## config.mk

```make
export PLATFORM = ihp-sg13g2
export DESIGN_NAME = bus_transfer_sequencer
export DESIGN_NICKNAME = d
export VERILOG_FILES = /design/src/rtl/bus_transfer_sequencer.sv
export SDC_FILE = /design/constraint.sdc
export NUM_CORES = 1
export LEC_CHECK = 0
export ABC_AREA = 1
export BUFFER_PORTS_ARGS = -buffer_cell sg13g2_buf_4
export CAP_MARGIN = 40
export CORE_AREA = 20 20 83 86
export DETAILED_ROUTE_END_ITERATION = 8
export DIE_AREA = 0 0 103 106
export GPL_TIMING_DRIVEN = 1
export PLACE_DENSITY = 0.62
export SLEW_MARGIN = 25
export SYNTH_ARGS = -nofsm -noshare
export SYNTH_HDL_FRONTEND = slang
export SYNTH_SLANG_ARGS = --single-unit
export TNS_END_PERCENT = 20
```

## constraint.sdc

```tcl
create_clock -name CLK -period 1.35 [get_ports CLK]
set_input_delay 0 -clock CLK [delete_from_list [all_inputs] [get_ports CLK]]
set_output_delay 0 -clock CLK [all_outputs]
set_load 0.02 [all_outputs]
```

## src/rtl/bus_transfer_sequencer.sv

```systemverilog
// Round-robin sequencer for register-to-register moves on the shared data bus.
// Drives the per-register OE/WE strobes so only one register ever drives the bus.
module bus_transfer_sequencer #(
    parameter int NREQ = 2,
    parameter int NREG = 4,
    parameter int SELW = 2
) (
    input  logic                   CLK,
    input  logic                   RESET,
    input  logic [NREQ-1:0]        req,
    input  logic [NREQ*SELW-1:0]   src_sel,
    input  logic [NREQ*SELW-1:0]   dst_sel,
    output logic [NREQ-1:0]        grant,
    output logic [NREQ-1:0]        done,
    output logic [NREQ-1:0]        err,
    output logic [NREG-1:0]        oe,
    output logic [NREG-1:0]        we,
    output logic                   busy
);
    localparam int PW = (NREQ > 1) ? $clog2(NREQ) : 1;

    typedef enum logic [2:0] {IDLE, DRIVE, LATCH, DONE, ERR} state_t;

    state_t                     state;
    logic [PW-1:0]              ptr, win, pick;
    logic [SELW-1:0]            src, dst, pick_src, pick_dst;
    logic                       pick_bad;
    logic [NREQ-1:0][SELW-1:0]  src_v, dst_v;

    assign src_v = src_sel;
    assign dst_v = dst_sel;

    function automatic logic [PW-1:0] inc(input logic [PW-1:0] x);
        return (int'(x) >= NREQ - 1) ? '0 : x + 1'b1;
    endfunction

    // Search upward from ptr with wrap; the lowest offset with a request wins.
    always_comb begin
        int            idx;
        logic [PW-1:0] ci;
        idx  = 0;
        ci   = '0;
        pick = ptr;
        for (int k = NREQ - 1; k >= 0; k--) begin
            idx = int'(ptr) + k;
            if (idx >= NREQ) idx = idx - NREQ;
            ci = PW'(idx);
            if (req[ci]) pick = ci;
        end
        pick_src = src_v[pick];
        pick_dst = dst_v[pick];
        pick_bad = (pick_src == pick_dst) || (int'(pick_src) >= NREG) ||
                   (int'(pick_dst) >= NREG);
    end

    always_ff @(posedge CLK or negedge RESET) begin
        if (!RESET) begin
            state <= IDLE;
            ptr   <= '0;
            win   <= '0;
            src   <= '0;
            dst   <= '0;
        end else begin
            case (state)
                IDLE: if (|req) begin
                    win <= pick;
                    src <= pick_src;
                    dst <= pick_dst;
                    if (pick_bad) begin
                        state <= ERR;
                        ptr   <= inc(pick);
                    end else begin
                        state <= DRIVE;
                    end
                end
                DRIVE: state <= LATCH;
                LATCH: begin
                    state <= DONE;
                    ptr   <= inc(win);
                end
                DONE, ERR: state <= IDLE;
                default:   state <= IDLE;
            endcase
        end
    end

    // Outputs decode registered state only, so reset clears them immediately.
    always_comb begin
        grant = '0;
        done  = '0;
        err   = '0;
        oe    = '0;
        we    = '0;
        if (state != IDLE) grant[win] = 1'b1;
        if (state == DONE) done[win]  = 1'b1;
        if (state == ERR)  err[win]   = 1'b1;
        for (int j = 0; j < NREG; j++) begin
            if ((state == DRIVE || state == LATCH) && src == SELW'(j)) oe[j] = 1'b1;
            if (state == LATCH && dst == SELW'(j)) we[j] = 1'b1;
        end
    end

    assign busy = (state != IDLE);
endmodule

```

## ihp-sg13g2_excerpts/config.mk

```make
# Excerpt of ihp-sg13g2/config.mk
# A value set with ?= is a default, which the design's own settings replace.
export DONT_USE_CELLS += \
sg13g2_lgcp_1 \
sg13g2_sighold \
sg13g2_slgcp_1 \
sg13g2_dfrbp_2
export MIN_ROUTING_LAYER    ?= Metal2
export MAX_ROUTING_LAYER    ?= Metal5
```

## ihp-sg13g2_excerpts/tech.lef

```lef
# Excerpt of ihp-sg13g2/lef/sg13g2_tech.lef
LAYER Metal2
  TYPE ROUTING ;
  DIRECTION VERTICAL ;
  PITCH 0.48 ;
  WIDTH 0.20 ;
END Metal2
LAYER Metal3
  TYPE ROUTING ;
  DIRECTION HORIZONTAL ;
  PITCH 0.42 ;
  WIDTH 0.20 ;
END Metal3
LAYER Metal4
  TYPE ROUTING ;
  DIRECTION VERTICAL ;
  PITCH 0.48 ;
  WIDTH 0.20 ;
END Metal4
LAYER Metal5
  TYPE ROUTING ;
  DIRECTION HORIZONTAL ;
  PITCH 0.42 ;
  WIDTH 0.20 ;
END Metal5
# Excerpt of ihp-sg13g2/lef/sg13g2_stdcell.lef
SITE CoreSite
  CLASS CORE ;
  SIZE 0.48 BY 3.78 ;
END CoreSite
```

## ihp-sg13g2_excerpts/setRC.tcl

```tcl
# Excerpt of ihp-sg13g2/setRC.tcl
# kohm/um and pF/um, for estimates until the routed wires are extracted.
set_layer_rc -layer Metal2 -resistance 2.53519E-03 -capacitance 1.69121E-04
set_layer_rc -layer Metal3 -resistance 1.54329E-03 -capacitance 1.82832E-04
set_layer_rc -layer Metal4 -resistance 6.31424E-04 -capacitance 1.66454E-04
set_layer_rc -layer Metal5 -resistance 6.84051E-04 -capacitance 8.57431E-05
set_wire_rc -signal -resistance 2.07259E-03 -capacitance 1.73072E-04
set_wire_rc -clock -resistance 2.48603E-03 -capacitance 1.44812E-04
```

## ihp-sg13g2_excerpts/cells.lib

```liberty
/* Parts of the Liberty data used for synthesis and timing (excerpt, values as in the source).
   Cells: for some kinds of gate, the type with the most total area after synthesis. It also covers
   part of the worst setup path after layout. Some of that path's arcs have their delay table, with
   only the index points near the path's slews and loads. Further tables are examples, with their
   first few index points only. Other cells, attributes and tables are omitted. */
/* ihp-sg13g2/lib/sg13g2_stdcell_typ_1p20V_25C.lib */
library (sg13g2_stdcell_typ_1p20V_25C) {
  delay_model : table_lookup;
  capacitive_load_unit (1,pf);
  leakage_power_unit : "1pW";
  time_unit : "1ns";
  voltage_unit : "1V";
  nom_temperature : 25;
  nom_voltage : 1.2;
  operating_conditions (sg13g2_stdcell_typ_1p20V_25C) {
    process : 1;
    temperature : 25;
    voltage : 1.2;
  }
  lu_table_template (TIMING_DELAY_7x7ds1) {
    variable_1 : input_net_transition;
    variable_2 : total_output_net_capacitance;
  }
  power_lut_template (passive_POWER_7x1ds1) {
    variable_1 : input_transition_time;
  }
  cell (sg13g2_dfrbpq_1) {
    area : 48.9888;
    cell_leakage_power : 510.516;
    pin (Q) {
      direction : "output";
      function : "IQ";
      max_capacitance : 0.3;
      timing () {
        related_pin : "CLK";
        timing_sense : non_unate;
        timing_type : rising_edge;
        cell_rise (TIMING_DELAY_7x7ds1) {
          index_1 ("0.0186, 0.0966");
          index_2 ("0.001, 0.0234");
          values ( \
            "0.156312, 0.221556", \
            "0.193883, 0.259702" \
          );
        }
      }
    }
    pin (CLK) {
      direction : "input";
      capacitance : 0.00276968;
      rise_capacitance : 0.00296935;
      fall_capacitance : 0.00253673;
      internal_power () {
        rise_power (passive_POWER_7x1ds1) {
          index_1 ("0.0186, 0.0966");
          values ( \
            "0.0110468, 0.0106605" \
          );
        }
      }
    }
    pin (D) {
      direction : "input";
      capacitance : 0.00141962;
      rise_capacitance : 0.00140953;
      fall_capacitance : 0.00142972;
    }
    pin (RESET_B) {
      direction : "input";
      capacitance : 0.00508666;
      rise_capacitance : 0.00509659;
      fall_capacitance : 0.00507838;
    }
    ff (IQ,IQN) {
      clear : "RESET_B'";
      clocked_on : "CLK";
      next_state : "D";
    }
  }
  cell (sg13g2_nand2_1) {
    area : 7.2576;
    cell_leakage_power : 81.2456;
    pin (Y) {
      direction : "output";
      function : "!(A*B)";
      max_capacitance : 0.3;
      timing () {
        related_pin : "A";
        timing_sense : negative_unate;
        timing_type : combinational;
        cell_fall (TIMING_DELAY_7x7ds1) {
          index_1 ("0.0186, 0.0966, 0.174");
          index_2 ("0.001, 0.0234");
          values ( \
            "0.0301493, 0.124142", \
            "0.0529312, 0.165599", \
            "0.0657727, 0.201198" \
          );
        }
      }
    }
    pin (A) {
      direction : "input";
      capacitance : 0.00288593;
      rise_capacitance : 0.00292764;
      fall_capacitance : 0.00284422;
    }
    pin (B) {
      direction : "input";
      capacitance : 0.00297812;
      rise_capacitance : 0.00309603;
      fall_capacitance : 0.0028602;
    }
  }
  cell (sg13g2_nand2_2) {
    area : 10.8864;
    pin (Y) {
      direction : "output";
      function : "!(A*B)";
      max_capacitance : 0.6;
      timing () {
        related_pin : "A";
        timing_sense : negative_unate;
        timing_type : combinational;
        cell_rise (TIMING_DELAY_7x7ds1) {
          index_1 ("0.0186, 0.0966");
          index_2 ("0.001, 0.0468");
          values ( \
            "0.0204448, 0.0866931", \
            "0.0389719, 0.129352" \
          );
        }
        cell_fall (TIMING_DELAY_7x7ds1) {
          index_1 ("0.0186, 0.0966, 0.174");
          index_2 ("0.001, 0.0468");
          values ( \
            "0.027759, 0.128487", \
            "0.0486642, 0.169885", \
            "0.0604594, 0.205843" \
          );
        }
      }
    }
    pin (A) {
      direction : "input";
      capacitance : 0.00559162;
      rise_capacitance : 0.00568422;
      fall_capacitance : 0.00549903;
    }
    pin (B) {
      direction : "input";
      capacitance : 0.00571313;
      rise_capacitance : 0.00595231;
      fall_capacitance : 0.00547395;
    }
  }
  cell (sg13g2_nand3_1) {
    area : 9.072;
    pin (Y) {
      direction : "output";
      function : "!(A*B*C)";
      max_capacitance : 0.3;
      timing () {
        related_pin : "A";
        timing_sense : negative_unate;
        timing_type : combinational;
        cell_fall (TIMING_DELAY_7x7ds1) {
          index_1 ("0.0966, 0.174, 0.3294");
          index_2 ("0.001, 0.0234");
          values ( \
            "0.0694206, 0.217081", \
            "0.0856332, 0.252329", \
            "0.108146, 0.311207" \
          );
        }
      }
    }
    pin (A) {
      direction : "input";
      capacitance : 0.00287977;
      rise_capacitance : 0.00291574;
      fall_capacitance : 0.0028438;
    }
    pin (B) {
      direction : "input";
      capacitance : 0.00300949;
      rise_capacitance : 0.00311491;
      fall_capacitance : 0.00290407;
    }
    pin (C) {
      direction : "input";
      capacitance : 0.00297917;
      rise_capacitance : 0.00310025;
      fall_capacitance : 0.00285809;
    }
  }
  cell (sg13g2_nor2_1) {
    area : 7.2576;
    cell_leakage_power : 82.9235;
    pin (Y) {
      direction : "output";
      function : "!(A+B)";
      max_capacitance : 0.3;
    }
    pin (A) {
      direction : "input";
      capacitance : 0.00304068;
      rise_capacitance : 0.00301218;
      fall_capacitance : 0.00306918;
    }
    pin (B) {
      direction : "input";
      capacitance : 0.00291906;
      rise_capacitance : 0.00299277;
      fall_capacitance : 0.00284534;
    }
  }
  cell (sg13g2_xnor2_1) {
    area : 14.5152;
    pin (Y) {
      direction : "output";
      function : "!(A^B)";
      max_capacitance : 0.3;
      timing () {
        related_pin : "A";
        timing_sense : non_unate;
        timing_type : combinational;
        cell_rise (TIMING_DELAY_7x7ds1) {
          index_1 ("0.0186, 0.0966, 0.174");
          index_2 ("0.001, 0.0234");
          values ( \
            "0.0543961, 0.186415", \
            "0.0819378, 0.218583", \
            "0.0990472, 0.246367" \
          );
        }
      }
    }
    pin (A) {
      direction : "input";
      capacitance : 0.00562179;
      rise_capacitance : 0.00565498;
      fall_capacitance : 0.0055886;
    }
    pin (B) {
      direction : "input";
      capacitance : 0.00508831;
      rise_capacitance : 0.00510961;
      fall_capacitance : 0.00506701;
    }
  }
}
```

======== Cells and area after synthesis, for the excerpt's cell types ========
instances and area
  cell                           count  area of all instances (µm²)
  dfrbpq_1                       9      440.9
  nand2_1                        20     145.2
  nor2_1                         14     101.6
  nand3_1                        7      63.5
  nand2_2                        4      43.5
  xnor2_1                        1      14.5
  types not in the excerpt (10)  38     322.9
  total                          93     1,132.1

======== Cell delays on the worst setup path of the routed design ========
With extracted wires. A load is pins plus wire; the timer also models wire resistance, so a delay can differ from the table's value at that load.
start of the path
  path type ............................... flip-flop to flip-flop
  launch clock arrival .................... 0.1587 ns
arcs
  cell      timing arc  edge in and out  wire delay to the input (ns)  input transition (ns)  fanout  load capacitance (pF)  arc delay (ns)
  dfrbpq_1  CLK to Q    rise to rise     0.0000                        0.0573                 3       0.0120                 0.2071
  nand2_1   B to Y      rise to fall     0.0002                        0.0578                 1       0.0058                 0.0689
  nand2_2   A to Y      fall to rise     0.0000                        0.0472                 7       0.0288                 0.0725
  nand2_2   A to Y      rise to fall     0.0004                        0.0707                 8       0.0360                 0.1287
  nand2b_2  B to Y      fall to rise     0.0005                        0.1222                 1       0.0062                 0.0528
  nand2_2   A to Y      rise to fall     0.0000                        0.0414                 2       0.0131                 0.0620
  xnor2_1   A to Y      fall to rise     0.0002                        0.0528                 2       0.0113                 0.1278
  nand3_1   A to Y      rise to fall     0.0002                        0.1205                 3       0.0102                 0.1376
  nand2_1   A to Y      fall to rise     0.0001                        0.1168                 1       0.0034                 0.0563
  nand2_1   A to Y      rise to fall     0.0000                        0.0631                 1       0.0033                 0.0537
  nand2_1   A to Y      fall to rise     0.0000                        0.0404                 1       0.0022                 0.0324
at the end point
  arrival ................................. 1.1602 ns
  data required time ...................... 1.3979 ns
  slack ................................... 0.2377 ns

==> flow_summary.toml <==
[floorplan]
floorplan.die.width_um = 103
nWellTaps = 0
core-area_sq_um = 3770
initial_utilization_pct = 30.0
fp-row-count = 16
dieArea_sq_um = 10900
top_level_ports = 27
fp.dieH_um = 106

[layout]
fin_cells = 124
num_antenna_cells = 0
design.final.nets = 137
drive_above_1_share_pct = 29.0
utilization_pct = 41.1
most-common-layout-cells = "26 x buf_4, 20 x nand2_1, 14 x nor2_1, 14 x inv_1, 9 x dfrbpq_1"
layout-area-overhead-vs-synth_pct = 36.9
leading_cell_type_in_the_layout_fill_and_taps_excluded = "buf_4"

[sta]
worst-slew-pin-transition_ns = 0.225
final.setup.worst_slack_ns = 0.238
max_freq_ghz = 0.899
setup_viol_count_final = 0
rsz_0062_raised_after_global_routing = "no"
timing.final.max_slew_violations = 0
hold_viol_final = 0
period_minus_slack_ns = 1.11
worst_slew_margin_rel_pct = 91.0
max_fanout_violation_count = 0
layout_worst_path_cycle_share_pct = 82.4
final.setup_skew_ns = 0.00307
totalNegativeSetupSlack_ns = 0

[power]
combPwrFrac_pct = 50.2
cell_internal_pwr_uw = 879
power.static_leakage_nw = 147
switching_power_summed_over_all_nets_uw = 521
switching_share_pct = 37.2
total_power_mw = 1.40
power_frac_clock_pct = 7.5
power_per_cell_area_nw_per_um2 = 904
vdd_drop_max_mv = 3.26
seq_power_share_pct = 42.3

[drt]
wl_metal3_um = 1300
ant_nets = 0
drt_iter0_drcs = 29
detail_route.wirelength_um = 2500
routed_via_density = 5.32
vias = 660
drc = 0
metal4_length_um = 18
wl_metal2_um = 1180
first_pass_iters = 4
drt-wirelength-per-cell_um = 20.2

[clocking]
cts.htree.levels = 1
cts_root_buffer = "buf_2"
cts_post_setup_buffers_inserted = 0
clk-insertion-delay-late_ns = 0.16
post_cts_hold_buffer_count = 0
cts-buffers-inserted = 3
clock_sinks = 9
clk_path_buf_depth = 2
clk_transition_reported_paths_ns = 0.06
cts-resized-gates = 0
tritoncts = "done"

[grt]
grt_max_degree = 9
grt_use_total_pct = 3.35
grt_pass1_wl_um = 3950
grt_overflow_total = 0
grt_pass1_vias = 660
grt_antenna_before_repair = 0

[yosys]
post_synth_num_cell_types = 16
seq_area_frac_synth_pct = 38.9
yosys-top-cells-area = "dfrbpq_1 39%, nand2_1 13%, nor2_1 9.0%"
postSynthCellCount = 93
ys_ff_latch = 9
syn-num-nets = 105
synth_area_leader_cell = "dfrbpq_1"
netlist.area_leader.share_pct = 38.9
netlist_area_sq_um = 1130
synth-warning-count = 1
synth.avg_cell_area_sq_um = 12.2

[setup_path]
worst_r2r_path_depth = 10
most_used_cell_cp = "nand2_1"
worst_path_dominant_cell_family = "simple AND/OR/NAND/NOR gates"
crit_path_top_delay_cell = "dfrbpq_1"
worstSetupEndpointType = "flop"
crit_arrival_ns = 1.16
critical_path_peak_fanout = 8
crit_path_max_incr_delay_ns = 0.21
crit_required_ns = 1.40
worstSetupStartpointType = "flop"
critical_path_class = "reg -> reg"
cp_cell_sequence = "nand2_1 -> nand2_2 -> nand2_2 -> nand2b_2 -> nand2_2 -> xnor2_1 -> nand3_1 -> nand2_1 -> nand2_1 -> nand2_1"
worst-path-stages = 10
bufs_and_invs_on_worst_path = 0

[worst_hold_path]
hp-class = "in -> async"

[placed_design]
dp_hpwl_um = 2140
place.detailed.instances = 120
portBuffers = 26
routabilityCongestion = 0.526
dpl_worst_slack_ns = 0.257

[run_status]
outcome = "finished clean"

[job]
max_cap_viol_count = 0
[synth_stat cells]
| cell | number |
|---|---|
| nand2_2 | 4 |
| a22oi_1 | 1 |
| o21ai_1 | 1 |
| nor3_1 | 7 |
| nand3_1 | 7 |
| nand3b_1 | 2 |
| nor2_1 | 14 |
| a21oi_1 | 5 |
| buf_1 | 2 |
| nand2b_1 | 2 |
| nand2_1 | 20 |
| nand2b_2 | 3 |
| dfrbpq_1 | 9 |
| xnor2_1 | 1 |
| nor4_1 | 2 |
| inv_1 | 13 |
[per-stage QoR]
| stage | area (sq um) | hold slack (ns) |
|---|---|---|
| 2_1_floorplan | 1130 | 0.0970 |
| 3_3_place_gp | 1520 | 0.190 |
| 3_5_place_dp | 1520 | 0.190 |
| 4_1_cts | 1550 | 0.0233 |
| 5_1_grt | 1550 | 0.00833 |
| 6_report | 1550 | 0.0229 |
[final cells by class]
cell class / count / area, sq um
clock buffer: 3 / 27.2
clock inverter: 1 / 5.44
fill: 252 / 2220
inverter: 13 / 70.8
multi-input combinational: 69 / 606
sequential: 9 / 441
timing repair buffer: 29 / 399
[registers in the layout, indices dropped and copies added (netlist names)]
register / count
win: 1
ptr: 1
dst: 2
src: 2
state: 3
[metal layers]
layer   global-route usage [%]  part of all wire (%)  vias up
Metal2                    7.68                    47      286
Metal3                    5.96                    52       12
Metal4                       0                  0.72        0
Metal1                       -                     -      362
Metal5                       0                     0        -
[worst paths after layout]
check | end | startpoint | slack, ns
worst max-delay path | ptr | ptr | 0.24
worst min-delay path | state[0] | RESET | 0.02
worst max register to register | ptr | ptr | 0.24
worst min register to register | ptr | ptr | 0.32
max in group asynchronous | src[1] | RESET | 1.08
min in group CLK | state[0] | req[1] | 0.10
[logic make-up after synthesis]
group           synth area share [%]
xor+xnor                        1.28
compound gates                  5.77
simple gates                    46.5
buf+inv                         7.53
flops                           38.9
[power groups by stage]
stage          sequential, mW  clock (mW)  combinational, mW
6_report                0.592       0.105              0.702
2_1_floorplan           0.580           0              0.425
4_1_cts                 0.595       0.106              0.715
3_5_place_dp            0.599           0              0.712
5_1_grt                 0.606       0.121              0.777
3_3_place_gp            0.600           0              0.703
Power figures use the tool's default switching activity.
